--- src/rtl/data_memory_stage.sv ---
// Three-stage data-memory pipeline: DM1 issues word-aligned cache requests, DM2 waits
// for the load response, DM3 extracts/extends load data and picks the write-back value.
module data_memory_stage #(
  parameter int ADDRESS_WIDTH     = 32,
  parameter int REG_ADDRESS_WIDTH = 5
) (
  input  logic                         CLK,
  input  logic                         RST,
  input  logic                         STALL_DATA_MEMORY_STAGE,
  input  logic [REG_ADDRESS_WIDTH-1:0] RD_ADDRESS_IN,
  input  logic [ADDRESS_WIDTH-1:0]     ALU_OUT,
  input  logic [2:0]                   DATA_CACHE_LOAD_IN,
  input  logic [1:0]                   DATA_CACHE_STORE_IN,
  input  logic [31:0]                  DATA_CACHE_STORE_DATA_IN,
  input  logic                         WRITE_BACK_MUX_SELECT_IN,
  input  logic                         RD_WRITE_ENABLE_IN,
  output logic [ADDRESS_WIDTH-1:0]     DATA_CACHE_ADDRESS,
  output logic [31:0]                  DATA_CACHE_WRITE_DATA,
  output logic [3:0]                   DATA_CACHE_BYTE_ENABLE,
  output logic                         DATA_CACHE_READ_REQ,
  output logic                         DATA_CACHE_WRITE_REQ,
  input  logic                         DATA_CACHE_READY,
  input  logic [31:0]                  DATA_CACHE_READ_DATA,
  input  logic                         DATA_CACHE_READ_VALID,
  output logic [31:0]                  RD_DATA_DM1,
  output logic [31:0]                  RD_DATA_DM2,
  output logic [31:0]                  RD_DATA_DM3,
  output logic [REG_ADDRESS_WIDTH-1:0] RD_ADDRESS_OUT,
  output logic [31:0]                  RD_DATA_OUT,
  output logic                         RD_WRITE_ENABLE_OUT,
  output logic                         CACHE_STALL,
  output logic                         MISALIGNED_FAULT
);
  localparam logic [2:0] LD_LB = 3'd1, LD_LH = 3'd2, LD_LW = 3'd3, LD_LBU = 3'd4, LD_LHU = 3'd5;
  localparam logic [1:0] ST_SB = 2'd1, ST_SH = 2'd2, ST_SW = 2'd3;

  typedef struct packed {
    logic                         we;
    logic [REG_ADDRESS_WIDTH-1:0] rd;
    logic [ADDRESS_WIDTH-1:0]     alu;
    logic [2:0]                   ld;
    logic                         wb;
  } stage_t;

  stage_t      r_dm1, r_dm2, r_dm3;
  logic [1:0]  r_dm1_st;
  logic [31:0] r_dm1_sd, r_dm1_rdata, r_dm2_rdata, r_dm3_rdata;
  logic        r_dm1_acc, r_dm1_flt, r_dm1_got, r_dm2_pend;

  logic [2:0]  w_in_ld;
  logic [1:0]  w_a;
  logic        w_mis, w_ok, w_req, w_acc, w_hold;
  logic        w_rsp_dm1, w_dm1_have;
  logic [31:0] w_dm1_word, w_dm2_word;
  logic [7:0]  w_byte;
  logic [15:0] w_half;
  logic [31:0] w_ext, w_final;

  // A store wins over a simultaneous load code; undefined load codes mean no load.
  assign w_in_ld = (DATA_CACHE_STORE_IN != 2'd0 || DATA_CACHE_LOAD_IN > LD_LHU) ? 3'd0 : DATA_CACHE_LOAD_IN;

  assign w_a   = r_dm1.alu[1:0];
  assign w_mis = ((r_dm1.ld == LD_LH || r_dm1.ld == LD_LHU || r_dm1_st == ST_SH) && w_a[0]) ||
                 ((r_dm1.ld == LD_LW || r_dm1_st == ST_SW) && w_a != 2'd0);
  assign w_ok  = (r_dm1.ld != 3'd0 || r_dm1_st != 2'd0) && !w_mis;
  assign w_req = w_ok && !r_dm1_acc && !STALL_DATA_MEMORY_STAGE;
  assign w_acc = w_req && DATA_CACHE_READY;

  assign CACHE_STALL = (w_ok && !r_dm1_acc && !w_acc) || (r_dm2_pend && !DATA_CACHE_READ_VALID);
  assign w_hold      = STALL_DATA_MEMORY_STAGE || CACHE_STALL;

  // Responses are in order: the DM2 load owns it first, else an accepted load still held in DM1.
  assign w_rsp_dm1  = DATA_CACHE_READ_VALID && !r_dm2_pend && r_dm1_acc && r_dm1.ld != 3'd0 && !r_dm1_got;
  assign w_dm1_have = r_dm1_got || w_rsp_dm1;
  assign w_dm1_word = r_dm1_got ? r_dm1_rdata : DATA_CACHE_READ_DATA;
  assign w_dm2_word = r_dm2_pend ? DATA_CACHE_READ_DATA : r_dm2_rdata;

  assign DATA_CACHE_ADDRESS   = {r_dm1.alu[ADDRESS_WIDTH-1:2], 2'b00};
  assign DATA_CACHE_READ_REQ  = w_req && r_dm1.ld != 3'd0;
  assign DATA_CACHE_WRITE_REQ = w_req && r_dm1_st != 2'd0;
  assign MISALIGNED_FAULT     = w_mis && !r_dm1_flt;

  always_comb begin
    DATA_CACHE_BYTE_ENABLE = 4'b0000;
    DATA_CACHE_WRITE_DATA  = r_dm1_sd;
    case (r_dm1_st)
      ST_SB: begin
        DATA_CACHE_BYTE_ENABLE = 4'b0001 << w_a;
        DATA_CACHE_WRITE_DATA  = {4{r_dm1_sd[7:0]}};
      end
      ST_SH: begin
        DATA_CACHE_BYTE_ENABLE = 4'b0011 << {w_a[1], 1'b0};
        DATA_CACHE_WRITE_DATA  = {2{r_dm1_sd[15:0]}};
      end
      ST_SW: DATA_CACHE_BYTE_ENABLE = 4'b1111;
      default: ;
    endcase
  end

  always_ff @(posedge CLK) begin
    if (RST) begin
      r_dm1 <= '0; r_dm2 <= '0; r_dm3 <= '0;
      r_dm1_st <= '0; r_dm1_sd <= '0; r_dm1_rdata <= '0; r_dm2_rdata <= '0; r_dm3_rdata <= '0;
      r_dm1_acc <= 1'b0; r_dm1_flt <= 1'b0; r_dm1_got <= 1'b0; r_dm2_pend <= 1'b0;
    end else begin
      if (!w_hold) begin
        r_dm1.we    <= RD_WRITE_ENABLE_IN && RD_ADDRESS_IN != '0;
        r_dm1.rd    <= RD_ADDRESS_IN;
        r_dm1.alu   <= ALU_OUT;
        r_dm1.ld    <= w_in_ld;
        r_dm1.wb    <= WRITE_BACK_MUX_SELECT_IN;
        r_dm1_st    <= DATA_CACHE_STORE_IN;
        r_dm1_sd    <= DATA_CACHE_STORE_DATA_IN;
        r_dm1_acc   <= 1'b0;
        r_dm1_flt   <= 1'b0;
        r_dm1_got   <= 1'b0;
        // A misaligned op continues only as a bubble.
        r_dm2.we    <= r_dm1.we && !w_mis;
        r_dm2.rd    <= r_dm1.rd;
        r_dm2.alu   <= r_dm1.alu;
        r_dm2.ld    <= w_mis ? 3'd0 : r_dm1.ld;
        r_dm2.wb    <= r_dm1.wb;
        r_dm2_pend  <= r_dm1.ld != 3'd0 && !w_mis && !w_dm1_have;
        r_dm2_rdata <= w_dm1_word;
      end else begin
        if (w_acc) r_dm1_acc <= 1'b1;
        if (w_mis) r_dm1_flt <= 1'b1;
        if (w_rsp_dm1) begin
          r_dm1_got   <= 1'b1;
          r_dm1_rdata <= DATA_CACHE_READ_DATA;
        end
        if (r_dm2_pend && DATA_CACHE_READ_VALID) begin
          r_dm2_pend  <= 1'b0;
          r_dm2_rdata <= DATA_CACHE_READ_DATA;
        end
      end
      if (!STALL_DATA_MEMORY_STAGE) begin
        r_dm3       <= CACHE_STALL ? '0 : r_dm2;
        r_dm3_rdata <= CACHE_STALL ? '0 : w_dm2_word;
      end
    end
  end

  assign w_byte = r_dm3_rdata[{r_dm3.alu[1:0], 3'b000} +: 8];
  assign w_half = r_dm3_rdata[{r_dm3.alu[1], 4'b0000} +: 16];

  always_comb begin
    case (r_dm3.ld)
      LD_LB:   w_ext = {{24{w_byte[7]}}, w_byte};
      LD_LH:   w_ext = {{16{w_half[15]}}, w_half};
      LD_LBU:  w_ext = {24'd0, w_byte};
      LD_LHU:  w_ext = {16'd0, w_half};
      default: w_ext = r_dm3_rdata;
    endcase
  end

  assign w_final             = r_dm3.wb ? w_ext : 32'(r_dm3.alu);
  assign RD_DATA_DM1         = 32'(r_dm1.alu);
  assign RD_DATA_DM2         = 32'(r_dm2.alu);
  assign RD_DATA_DM3         = w_final;
  assign RD_DATA_OUT         = w_final;
  assign RD_ADDRESS_OUT      = r_dm3.rd;
  assign RD_WRITE_ENABLE_OUT = r_dm3.we;
endmodule

--- config.mk ---
export PLATFORM = ihp-sg13g2
export DESIGN_NAME = data_memory_stage
export DESIGN_NICKNAME = d
export VERILOG_FILES = /design/src/rtl/data_memory_stage.sv
export SDC_FILE = /design/constraint.sdc
export NUM_CORES = 1
export LEC_CHECK = 0
export ABC_CLOCK_PERIOD_IN_PS = 1250
export BUFFER_PORTS_ARGS = -buffer_cell sg13g2_buf_2
export CAP_MARGIN = 0
export CELL_PAD_IN_SITES_DETAIL_PLACEMENT = 0
export CELL_PAD_IN_SITES_GLOBAL_PLACEMENT = 1
export CORE_MARGIN = 35
export CORE_UTILIZATION = 40
export CTS_CLUSTER_SIZE = 4
export DETAILED_ROUTE_END_ITERATION = 10
export PLACE_DENSITY_LB_ADDON = 0.25
export SKIP_LAST_GASP = 1
export SLEW_MARGIN = 20
export SYNTH_ARGS = -nofsm -noshare
export SYNTH_HDL_FRONTEND = slang
export SYNTH_SLANG_ARGS = --single-unit
export TNS_END_PERCENT = 20
--- constraint.sdc ---
create_clock -name CLK -period 1.25 [get_ports CLK]
set_clock_uncertainty 0.1 [all_clocks]
set_input_delay 0.0625 -clock CLK [delete_from_list [all_inputs] [get_ports CLK]]
set_output_delay 0.0625 -clock CLK [all_outputs]
set_load 0.03 [all_outputs]
==> impl_metrics.env, run 1 <==
export IMPL_critical_path_required_ns=1.09
export IMPL_root_buffer="buf_8"
export IMPL_grt_pass1_wl_um=103400
export IMPL_max_slew_margin_rel_pct=89.06
export IMPL_fp_dieArea_um2=104200
export IMPL_vias=13223
export IMPL_status="finished with violations"
export IMPL_synth_ff_type="dfrbpq_1"
export IMPL_crit_path_max_incr_delay_ns=0.18
export IMPL_taps=0
export IMPL_endpoint_kind="primary output"
export IMPL_start_util_pct=40.60
export IMPL_placed_cells=2219
export IMPL_period_needed_ns=1.790
export IMPL_design_area_um2=38350
export IMPL_drive_above_1_share_pct=29.66
export IMPL_slew_violations=0
export IMPL_viasPerCell=5.358
export IMPL_path_cells="or2_1 > buf_2 > xnor2_1 > buf_8 > buf_1 > nand2_1 > a22oi_1 > buf_2"
export IMPL_grt_overflow_total=0
export IMPL_die_h_um=322.9
export IMPL_antenna_found_initial=0
export IMPL_drcViolationCount=0
export IMPL_synth_cells=1623
export IMPL_io_buffers=316
export IMPL_ioPinCount=319
export IMPL_synthToLayoutAreaGrowth_pct=49.96
export IMPL_finalHoldWorstSlack_ns=0.08742
export IMPL_cap_violations=0
export IMPL_drv_fanout=1
export IMPL_diodes=0
export IMPL_crit_path_max_fanout=5
export IMPL_tightest_slew_ns=0.2742
export IMPL_hold_viol_final=0
export IMPL_grt_util_all_layers_pct=8.676
export IMPL_fillers=3226
export IMPL_regArea_um2=12750
export IMPL_fp_row_count=66
export IMPL_start_kind="flop"
export IMPL_critPathTopFamily="buffers and inverters"
export IMPL_yosys_warnings=1
export IMPL_first_iter_violations=629
export IMPL_clock_path_buffers=3
export IMPL_dp_hpwl_um=55960
export IMPL_peakVddDrop_mv=20.50
export IMPL_detail_route_antenna_nets=0
export IMPL_avgSynthCellArea_um2=15.76
export IMPL_power_leakage_nw=1889
export IMPL_grt_max_degree=17
export IMPL_cts_max_level=4
export IMPL_violations="fanout limit, setup timing"
export IMPL_crit_arrival_ns=1.63
export IMPL_max_freq_mhz=558.7
export IMPL_layout_cells_non_filler=2468
export IMPL_cts_tree="built"
export IMPL_wl_per_cell_um=28.54
export IMPL_setup_viol=355
export IMPL_first_global_vias=13864
export IMPL_rsz0062_at_grt="yes"
export IMPL_critPathSlowestCell="dfrbpq_2"
export IMPL_gp_congestion=0.5904
export IMPL_min_period_over_period_pct=143.2
export IMPL_critPathBufInv=4
export IMPL_finalNetCount=2565
export IMPL_synth_cell_types=38
export IMPL_hold_path_class="primary input to flop"
export IMPL_wl_um=70440
export IMPL_multi_input_area_um2=9647
export IMPL_syn_area_um2=25570
export IMPL_path_common_cell="buf_2"
export IMPL_cts_made_buffers=82
export IMPL_synth_seq_cells=260
export IMPL_cts_reportedPaths_clkPinSlew_ns=0.02
export IMPL_cts_sinks=260
export IMPL_path_class="flop to primary output"
export IMPL_dr_pass1_iters=4
export IMPL_pwr_density_cell_nw_per_um2=770.8
export IMPL_placed_area_um2=30900
export IMPL_fin_ws_ns=-0.5398
export IMPL_clock_latency_ns=0.40
export IMPL_fp_coreArea_um2=62990
export IMPL_seq_area_frac_synth_pct=49.81
export IMPL_die_w_um=322.9
[synth_stat cells (3+ instances only)]
cell / n / area [um^2]
nor4_1: 3 / 32.66
buf_16: 10 / 453.6
buf_4: 16 / 232.2
nand2_1: 349 / 2533
nor2_2: 4 / 43.55
buf_2: 20 / 181.4
a22oi_1: 109 / 1182
and2_1: 3 / 27.22
a21o_1: 3 / 38.10
nor2_1: 94 / 682.2
a21oi_1: 174 / 1579
a21oi_2: 41 / 595.1
mux2_1: 21 / 381.0
buf_1: 201 / 1459
nand3b_1: 3 / 38.10
nand3_1: 17 / 154.2
nand2_2: 50 / 544.3
nand2b_1: 9 / 81.65
a221oi_1: 46 / 667.7
buf_8: 28 / 660.4
inv_1: 72 / 391.9
nor2b_1: 4 / 36.29
dfrbpq_1: 260 / 12740
o21ai_1: 58 / 526.2
nor3_1: 11 / 99.79
[cells in the final DEF, fill, tap and decap left out, drive strengths merged, types with 46 or more instances in the layout]
cell	n
inv	73
buf	746
a22oi	109
a221oi	46
o21ai	58
tiehi	260
nand2	399
dlygate4sd3	114
a21oi	215
dfrbpq	260
nor2	98
[state kept, by name, summed over array words and instances, names as in the netlist]
register	cells
r_dm1	10
r_dm2_pend	1
r_dm1_rdata	32
r_dm3	36
r_dm1_got	1
r_dm2_rdata	32
r_dm3_rdata	32
RD_WRITE_ENABLE_OUT	1
RD_DATA_DM2	32
RD_DATA_DM1	32
RD_ADDRESS_OUT	5
r_dm2	10
r_dm1_flt	1
r_dm1_sd	32
r_dm1_acc	1
r_dm1_st	2
[worst min-delay path, delay by kind of cell]
| kind | cells | cell delay [ns] |
|---|---|---|
| AO/OA/AOI/OAI | 1 | 0.08 |
| buffers and inverters | 3 | 0.37 |
| AND/OR/NAND/NOR | 1 | 0.03 |
[kinds of logic after synthesis]
group / synth area share, %
multiplexers: 1.490
other: 0.05677
AND/OR/NAND/NOR: 17.34
flip-flops: 49.81
AO/OA/AOI/OAI: 17.94
XOR/XNOR: 0.1135
buffers and inverters: 13.24
[through the flow]
step                      setup TNS (ns)  setup WS (ns)  utilization (%)  total power (W)
after detailed placement          -45.45        -0.2444            49.06          0.01430
after CTS                         -86.80        -0.5591            60.02          0.02960
final                             -86.34        -0.5398            60.89          0.02956
after floorplan                   -10.05        -0.2162                -          0.01343
after global routing             -121.31        -0.6537            60.89          0.03034
after global placement            -39.02        -0.2215            49.06          0.01427
[worst paths after layout]
path	startpoint	to	slack, ns	depth (start not counted)
setup reg to reg	r_dm1[2]	RD_DATA_DM2[1]	-0.27	10
hold / removal	STALL_DATA_MEMORY_STAGE	r_dm3_rdata[21]	0.09	5
setup / recovery	r_dm3[3]	RD_DATA_DM3[28]	-0.54	8
hold reg to reg	r_dm2[3]	r_dm2[3]	0.19	2
[where the power goes]
group	switching [W]	total, W	internal (W)
Sequential	0.000192	0.0119	0.0117
Clock	0.00378	0.0150	0.0112
Combinational	0.00143	0.00267	0.00124
[layout make-up]
| cell class | count | share of cell area, % |
|---|---|---|
| repair buffers | 760 | 24.10 |
| flip-flops and latches | 260 | 33.25 |
| clock buffers | 100 | 11.47 |
| inverters | 73 | 1.064 |
| tie cells | 262 | 4.958 |
| multi-input cells | 1013 | 25.16 |
[layer usage]
layer	GRT usage, %	routed length (um)
Metal5	0	33
Metal4	0.03259	1139
Metal3	13.81	31070
Metal2	21.62	38200
[repair_timing]
item,CTS,global route
pin swaps,36,30
hold buffers,114,0
resized for setup,73,69
endpoints found under the setup margin,352,356
setup buffers,21,15
hold endpoints to repair,176,0
(Power assumes the default switching activity.)
==> inputs of run 2 (changes only) <==
--- a/config.mk
+++ b/config.mk
@@ -5,13 +5,14 @@
 export SDC_FILE = /design/constraint.sdc
 export NUM_CORES = 1
 export LEC_CHECK = 0
-export ABC_CLOCK_PERIOD_IN_PS = 1250
+export ABC_CLOCK_PERIOD_IN_PS = 2200
 export BUFFER_PORTS_ARGS = -buffer_cell sg13g2_buf_2
 export CAP_MARGIN = 0
 export CELL_PAD_IN_SITES_DETAIL_PLACEMENT = 0
 export CELL_PAD_IN_SITES_GLOBAL_PLACEMENT = 1
 export CORE_MARGIN = 35
-export CORE_UTILIZATION = 40
+export CORE_UTILIZATION = 47
+export CTS_BUF_LIST = sg13g2_buf_16
 export CTS_CLUSTER_SIZE = 4
 export DETAILED_ROUTE_END_ITERATION = 10
 export PLACE_DENSITY_LB_ADDON = 0.25
==> constraint.sdc (replaced) <==
create_clock -name CLK -period 2.2 [get_ports CLK]
set_clock_uncertainty 0.1 [all_clocks]
set_input_delay 0.11 -clock CLK [delete_from_list [all_inputs] [get_ports CLK]]
set_output_delay 0.11 -clock CLK [all_outputs]
set_load 0.03 [all_outputs]
==> run 2 against run 1 <==
The flow finishes with violations (fanout limit). Via count is 4.3% lower. Critical endpoint is now RD_DATA_DM3[2]. Largest power group unchanged. Critical path depth is 1 lower. Total power is 44% lower. Clock-buffer cell count is 3 lower.
==> impl_metrics.env, run 2 (synthesis results as in run 1) <==
export IMPL_peakVddDrop_mv=11.15
export IMPL_cts_reportedPaths_clkPinSlew_ns=0.02
export IMPL_slew_violations=0
export IMPL_wl_um=66040
export IMPL_start_util_pct=48.44
export IMPL_max_slew_margin_rel_pct=83.25
export IMPL_fp_dieArea_um2=91970
export IMPL_dp_hpwl_um=51840
export IMPL_viasPerCell=5.450
export IMPL_r2r_start="RD_DATA_DM1[0]"
export IMPL_io_buffers=316
export IMPL_wl_per_cell_um=28.44
export IMPL_critPathBufInv=2
export IMPL_cts_tree="built"
export IMPL_finalNetCount=2422
export IMPL_crit_path_max_fanout=7
export IMPL_hold_path_class="primary input to flop"
export IMPL_r2r_end="r_dm1_sd[26]"
export IMPL_dr_pass1_iters=4
export IMPL_diodes=0
export IMPL_violations="fanout limit"
export IMPL_min_period_over_period_pct=96.97
export IMPL_rsz0062_at_grt="yes"
export IMPL_critPathSlowestCell="a221oi_1"
export IMPL_tightest_slew_ns=0.4200
export IMPL_root_buffer="buf_16"
export IMPL_highest_layer="Metal5"
export IMPL_design_area_um2=35150
export IMPL_clock_latency_ns=0.31
export IMPL_synthToLayoutAreaGrowth_pct=37.45
export IMPL_hold_viol_final=0
export IMPL_post_cts_setup_buffers=0
export IMPL_gp_congestion=0.5855
export IMPL_r2r_slack_ns=0.17
export IMPL_drcViolationCount=0
export IMPL_cts_made_buffers=82
export IMPL_die_h_um=303.3
export IMPL_largest_reg_flops=36
export IMPL_crit_path_max_incr_delay_ns=0.40
export IMPL_max_freq_mhz=468.7
export IMPL_path_common_cell="a21oi_1"
export IMPL_power_leakage_nw=1390
export IMPL_critPathTopFamily="compound AO/OA/AOI/OAI gates"
export IMPL_cap_violations=0
export IMPL_cts_max_level=4
export IMPL_period_needed_ns=2.133
export IMPL_grt_max_degree=17
export IMPL_grt_pass1_wl_um=97730
export IMPL_crit_arrival_ns=1.92
export IMPL_fp_row_count=60
export IMPL_largest_register="r_dm3"
export IMPL_cp_num_cells=7
export IMPL_setup_viol=0
export IMPL_wl_metal2_um=35960
export IMPL_crit_end="RD_DATA_DM3[2]"
export IMPL_pwr_density_cell_nw_per_um2=469.8
export IMPL_dr_wl_metal3_um=28370
export IMPL_r2r_cells=10
export IMPL_layout_common_cells="nand2_1, buf_2, dfrbpq_1, tiehi, a21oi_1"
export IMPL_detail_route_antenna_nets=0
export IMPL_first_iter_violations=704
export IMPL_die_w_um=303.3
export IMPL_startpoint="r_dm3[5]"
export IMPL_vias=12655
export IMPL_endpoint_kind="primary output"
export IMPL_mostFrequentLayoutCell="nand2_1"
export IMPL_ioPinCount=319
export IMPL_first_global_vias=13057
export IMPL_placed_area_um2=28900
export IMPL_finalPower_w=0.01652
export IMPL_taps=0
export IMPL_antenna_found_initial=0
export IMPL_start_kind="flop"
export IMPL_fp_coreArea_um2=52800
export IMPL_drv_fanout=1
export IMPL_setup_tns_ns=0
export IMPL_clock_path_buffers=3
export IMPL_wl_metal4_um=1705
export IMPL_grt_overflow_total=0
export IMPL_path_cells="buf_1 > o21ai_1 > a21oi_1 > a22oi_1 > a221oi_1 > a21oi_1 > buf_2"
export IMPL_cts_sinks=260
export IMPL_critical_path_required_ns=1.99
export IMPL_status="finished with violations"
export IMPL_drive_above_1_share_pct=23.60
export IMPL_path_class="flop to primary output"
export IMPL_grt_util_all_layers_pct=9.095
export IMPL_utilization_pct=66.58
==> run 2: worst min path at each step <==
| stage | startpoint | end | cells past startpoint |
|---|---|---|---|
| 2_1_floorplan | DATA_CACHE_LOAD_IN[0] | r_dm1[1] | 2 |
| 3_3_place_gp | r_dm1[0] | r_dm2[0] | 2 |
| 3_5_place_dp | ALU_OUT[0] | RD_DATA_DM1[0] | 3 |
| 4_1_cts | DATA_CACHE_READY | r_dm1_acc | 4 |
| 5_1_grt | DATA_CACHE_READY | r_dm1_acc | 4 |
| 6_report | DATA_CACHE_READY | r_dm2_rdata[30] | 4 |
==> run 2: layout make-up <==
cell class,instances,area [um^2]
clock buffers,97,4400
fillers,2573,17650
inverters,73,399.2
multi-input cells,1013,9442
flip-flops and latches,260,12740
tie cells,262,1901
repair buffers,617,6272
==> run 2: stage by stage <==
stage / std cells / setup WS [ns] / hold slack (ns)
after CTS: 2322 / 0.05060 / 0.008487
after global placement: 2112 / 0.4026 / 0.1787
after floorplan: 1883 / 0.6662 / 0.1088
after global routing: 2322 / -0.04422 / 0.02429
final: 2322 / 0.06664 / 0.03863
after detailed placement: 2112 / 0.3263 / 0.1834
==> run 2: worst register-to-register path: cells and delay by family (launching register included) <==
kind,cells,stage delay [ns]
buffers and inverters,5,0.85
and+or+nand+nor,3,0.36
AOI/OAI and AO/OA,2,0.34
DFF,1,0.28
==> run 2: report_power, final <==
part	internal [W]	switching, W	total [W]
Clock	0.00637	0.00212	0.00849
Sequential	0.00667	0.000107	0.00678
Combinational	0.000497	0.000755	0.00125
==> run 2: what timing repair did <==
| item | 4_1_cts | 5_1_grt |
|---|---|---|
| endpoints found under the setup margin | 0 | 8 |
| gates resized for setup | 0 | 1 |
| endpoints found under the hold margin | 149 | 0 |
| hold buffers | 113 | 0 |
==> run 2: layer usage <==
layer   global-route usage, %  up-vias
Metal1                      -     6683
Metal2                  22.98     5741
Metal3                  14.08      229
Metal4                 0.2039        2
Metal5                      0        -
==> inputs of run 3 (changes only) <==
--- a/config.mk
+++ b/config.mk
@@ -10,7 +10,7 @@
 export CAP_MARGIN = 0
 export CELL_PAD_IN_SITES_DETAIL_PLACEMENT = 0
 export CELL_PAD_IN_SITES_GLOBAL_PLACEMENT = 1
-export CORE_MARGIN = 35
+export CORE_MARGIN = 20
 export CORE_UTILIZATION = 47
 export CTS_BUF_LIST = sg13g2_buf_16
 export CTS_CLUSTER_SIZE = 4
==> constraint.sdc (replaced) <==
create_clock -name CLK -period 2.2 [get_ports CLK]
set_clock_uncertainty 0.1 [all_clocks]
set_input_delay 0.33 -clock CLK [delete_from_list [all_inputs] [get_ports CLK]]
set_output_delay 0.33 -clock CLK [all_outputs]
set_load 0.03 [all_outputs]
==> run 3 against run 2 <==
Utilization decreased by 4.6 points. Largest cell class unchanged. Final area decreased by 5.3%. The flow still finishes with violations (fanout limit). Worst setup slack improved by 0.0087 ns.
==> impl_metrics.env, run 3 (synthesis results as in run 1) <==
export IMPL_max_freq_mhz=470.7
export IMPL_hold_path_startpoint="ALU_OUT[16]"
export IMPL_gp_congestion=0.5687
export IMPL_wl_um=59790
export IMPL_finalHoldWorstSlack_ns=0.09072
export IMPL_fp_coreArea_um2=53680
export IMPL_largest_register="r_dm3"
export IMPL_drcViolationCount=0
export IMPL_hold_end="RD_DATA_DM1[16]"
export IMPL_setup_viol=0
export IMPL_finalNetCount=2310
export IMPL_crit_arrival_ns=1.69
export IMPL_path_class="flop to primary output"
export IMPL_violations="fanout limit"
export IMPL_r2r_start="r_dm1_st[1]"
export IMPL_wl_metal2_um=32580
export IMPL_tightest_slew_ns=0.3720
export IMPL_largest_reg_flops=36
export IMPL_layout_common_cells="nand2_1, buf_2, dfrbpq_1, tiehi, a21oi_1"
export IMPL_first_global_vias=12713
export IMPL_start_util_pct=47.64
export IMPL_cts_reportedPaths_clkPinSlew_ns=0.02
export IMPL_taps=0
export IMPL_grt_util_all_layers_pct=10.35
export IMPL_grt_pass1_wl_um=89830
export IMPL_hold_depth=3
export IMPL_ioPinCount=319
export IMPL_antenna_found_initial=0
export IMPL_hold_viol_final=0
export IMPL_placed_area_um2=28770
export IMPL_endpoint_kind="primary output"
export IMPL_fp_dieArea_um2=74670
export IMPL_status="finished with violations"
export IMPL_die_h_um=273.3
export IMPL_pwr_density_cell_nw_per_um2=492.3
export IMPL_root_buffer="buf_16"
export IMPL_r2r_end="r_dm2_rdata[19]"
export IMPL_grt_max_degree=17
export IMPL_cap_violations=0
export IMPL_slew_violations=0
export IMPL_clock_path_buffers=3
export IMPL_startpoint="r_dm3[5]"
export IMPL_critPathBufInv=3
export IMPL_critical_path_required_ns=1.77
export IMPL_die_w_um=273.3
export IMPL_placed_cells=2108
export IMPL_crit_path_max_fanout=8
export IMPL_min_period_over_period_pct=96.57
export IMPL_fp_row_count=61
export IMPL_cts_sinks=260
export IMPL_critPathTopFamily="buffers and inverters"
export IMPL_design_area_um2=33290
export IMPL_viasPerCell=5.603
export IMPL_wl_per_cell_um=27.06
export IMPL_dr_pass1_iters=4
export IMPL_power_leakage_nw=1507
export IMPL_cts_max_level=4
export IMPL_layout_cells_non_filler=2210
export IMPL_cts_tree="built"
export IMPL_wl_metal4_um=1236
export IMPL_mostFrequentLayoutCell="nand2_1"
export IMPL_start_kind="flop"
export IMPL_cts_made_buffers=82
export IMPL_path_cells="buf_4 > mux2_1 > mux2_2 > a22oi_1 > nor2_1 > nor2_2 > buf_2 > a22oi_1 > buf_2"
export IMPL_detail_route_antenna_nets=0
export IMPL_synthToLayoutAreaGrowth_pct=30.15
export IMPL_crit_path_max_incr_delay_ns=0.18
export IMPL_r2r_cells=7
export IMPL_dp_hpwl_um=47390
export IMPL_diodes=0
export IMPL_hold_path_class="primary input to flop"
export IMPL_r2r_slack_ns=0.30
export IMPL_rsz0062_at_grt="yes"
export IMPL_dr_wl_metal3_um=25980
export IMPL_vias=12383
export IMPL_period_needed_ns=2.125
export IMPL_max_slew_margin_rel_pct=85.17
export IMPL_drive_above_1_share_pct=25.02
export IMPL_io_buffers=316
export IMPL_peakVddDrop_mv=10.06
export IMPL_first_iter_violations=609
export IMPL_grt_overflow_total=0
export IMPL_critPathSlowestCell="dfrbpq_1"
export IMPL_clock_latency_ns=0.31
export IMPL_drv_fanout=1
## run 3: per-layer routing
layer | part of all wire [%] | GRT usage, %
Metal2 | 54 | 26.14
Metal3 | 43 | 16.25
Metal4 | 2.1 | 0
Metal5 | 0 | 0
## run 3: timing repair
action / CTS / global route
hold buffers: 0 / 0
gates resized for setup: 4 / 7
pin swaps: 0 / 5
setup buffers: 0 / 5
endpoints found under the setup margin: 48 / 65
## run 3: where the power goes
part	internal, W	switching, W	total [W]
clock	0.00637	0.00214	0.00851
combinational	0.000374	0.000721	0.00110
sequential	0.00667	0.000110	0.00678
## run 3: stage by stage
step	total power, W	setup WS (ns)	TNS, ns	util (%)
final	0.01639	0.07535	0	62.01
after CTS	0.01643	-0.003672	-0.007622	61.83
after global routing	0.01679	-0.05758	-1.062	62.01
after global placement	0.007892	0.3319	0	53.57
after detailed placement	0.007911	0.2981	0	53.60
after floorplan	0.007617	0.4462	0	-
## run 3: layout make-up
cell class	instances	area, um^2
fill	2801	20390
tie	262	1901
sequential	260	12740
multi-input combinational	1013	9460
timing repair buffer	505	4387
clock buffer	97	4400
inverter	73	399.2
## run 3: worst max path at each step
| stage | depth (start not counted) | slack [ns] | to |
|---|---|---|---|
| finish | 9 | 0.08 | RD_DATA_DM3[22] |
| global route | 9 | -0.06 | RD_DATA_DM3[21] |
| CTS | 6 | -0.004 | RD_DATA_DM3[15] |
| detailed placement | 8 | 0.30 | RD_DATA_DM1[31] |
| global placement | 8 | 0.33 | r_dm1[41] |
| floorplan | 9 | 0.45 | RD_DATA_OUT[31] |
## run 3: worst register-to-register path, delay by kind of cell (launching register included)
| family | cells | stage delay (ns) |
|---|---|---|
| compound gates | 3 | 0.57 |
| buf+inv | 1 | 0.28 |
| flops | 1 | 0.27 |
| simple gates | 3 | 0.53 |
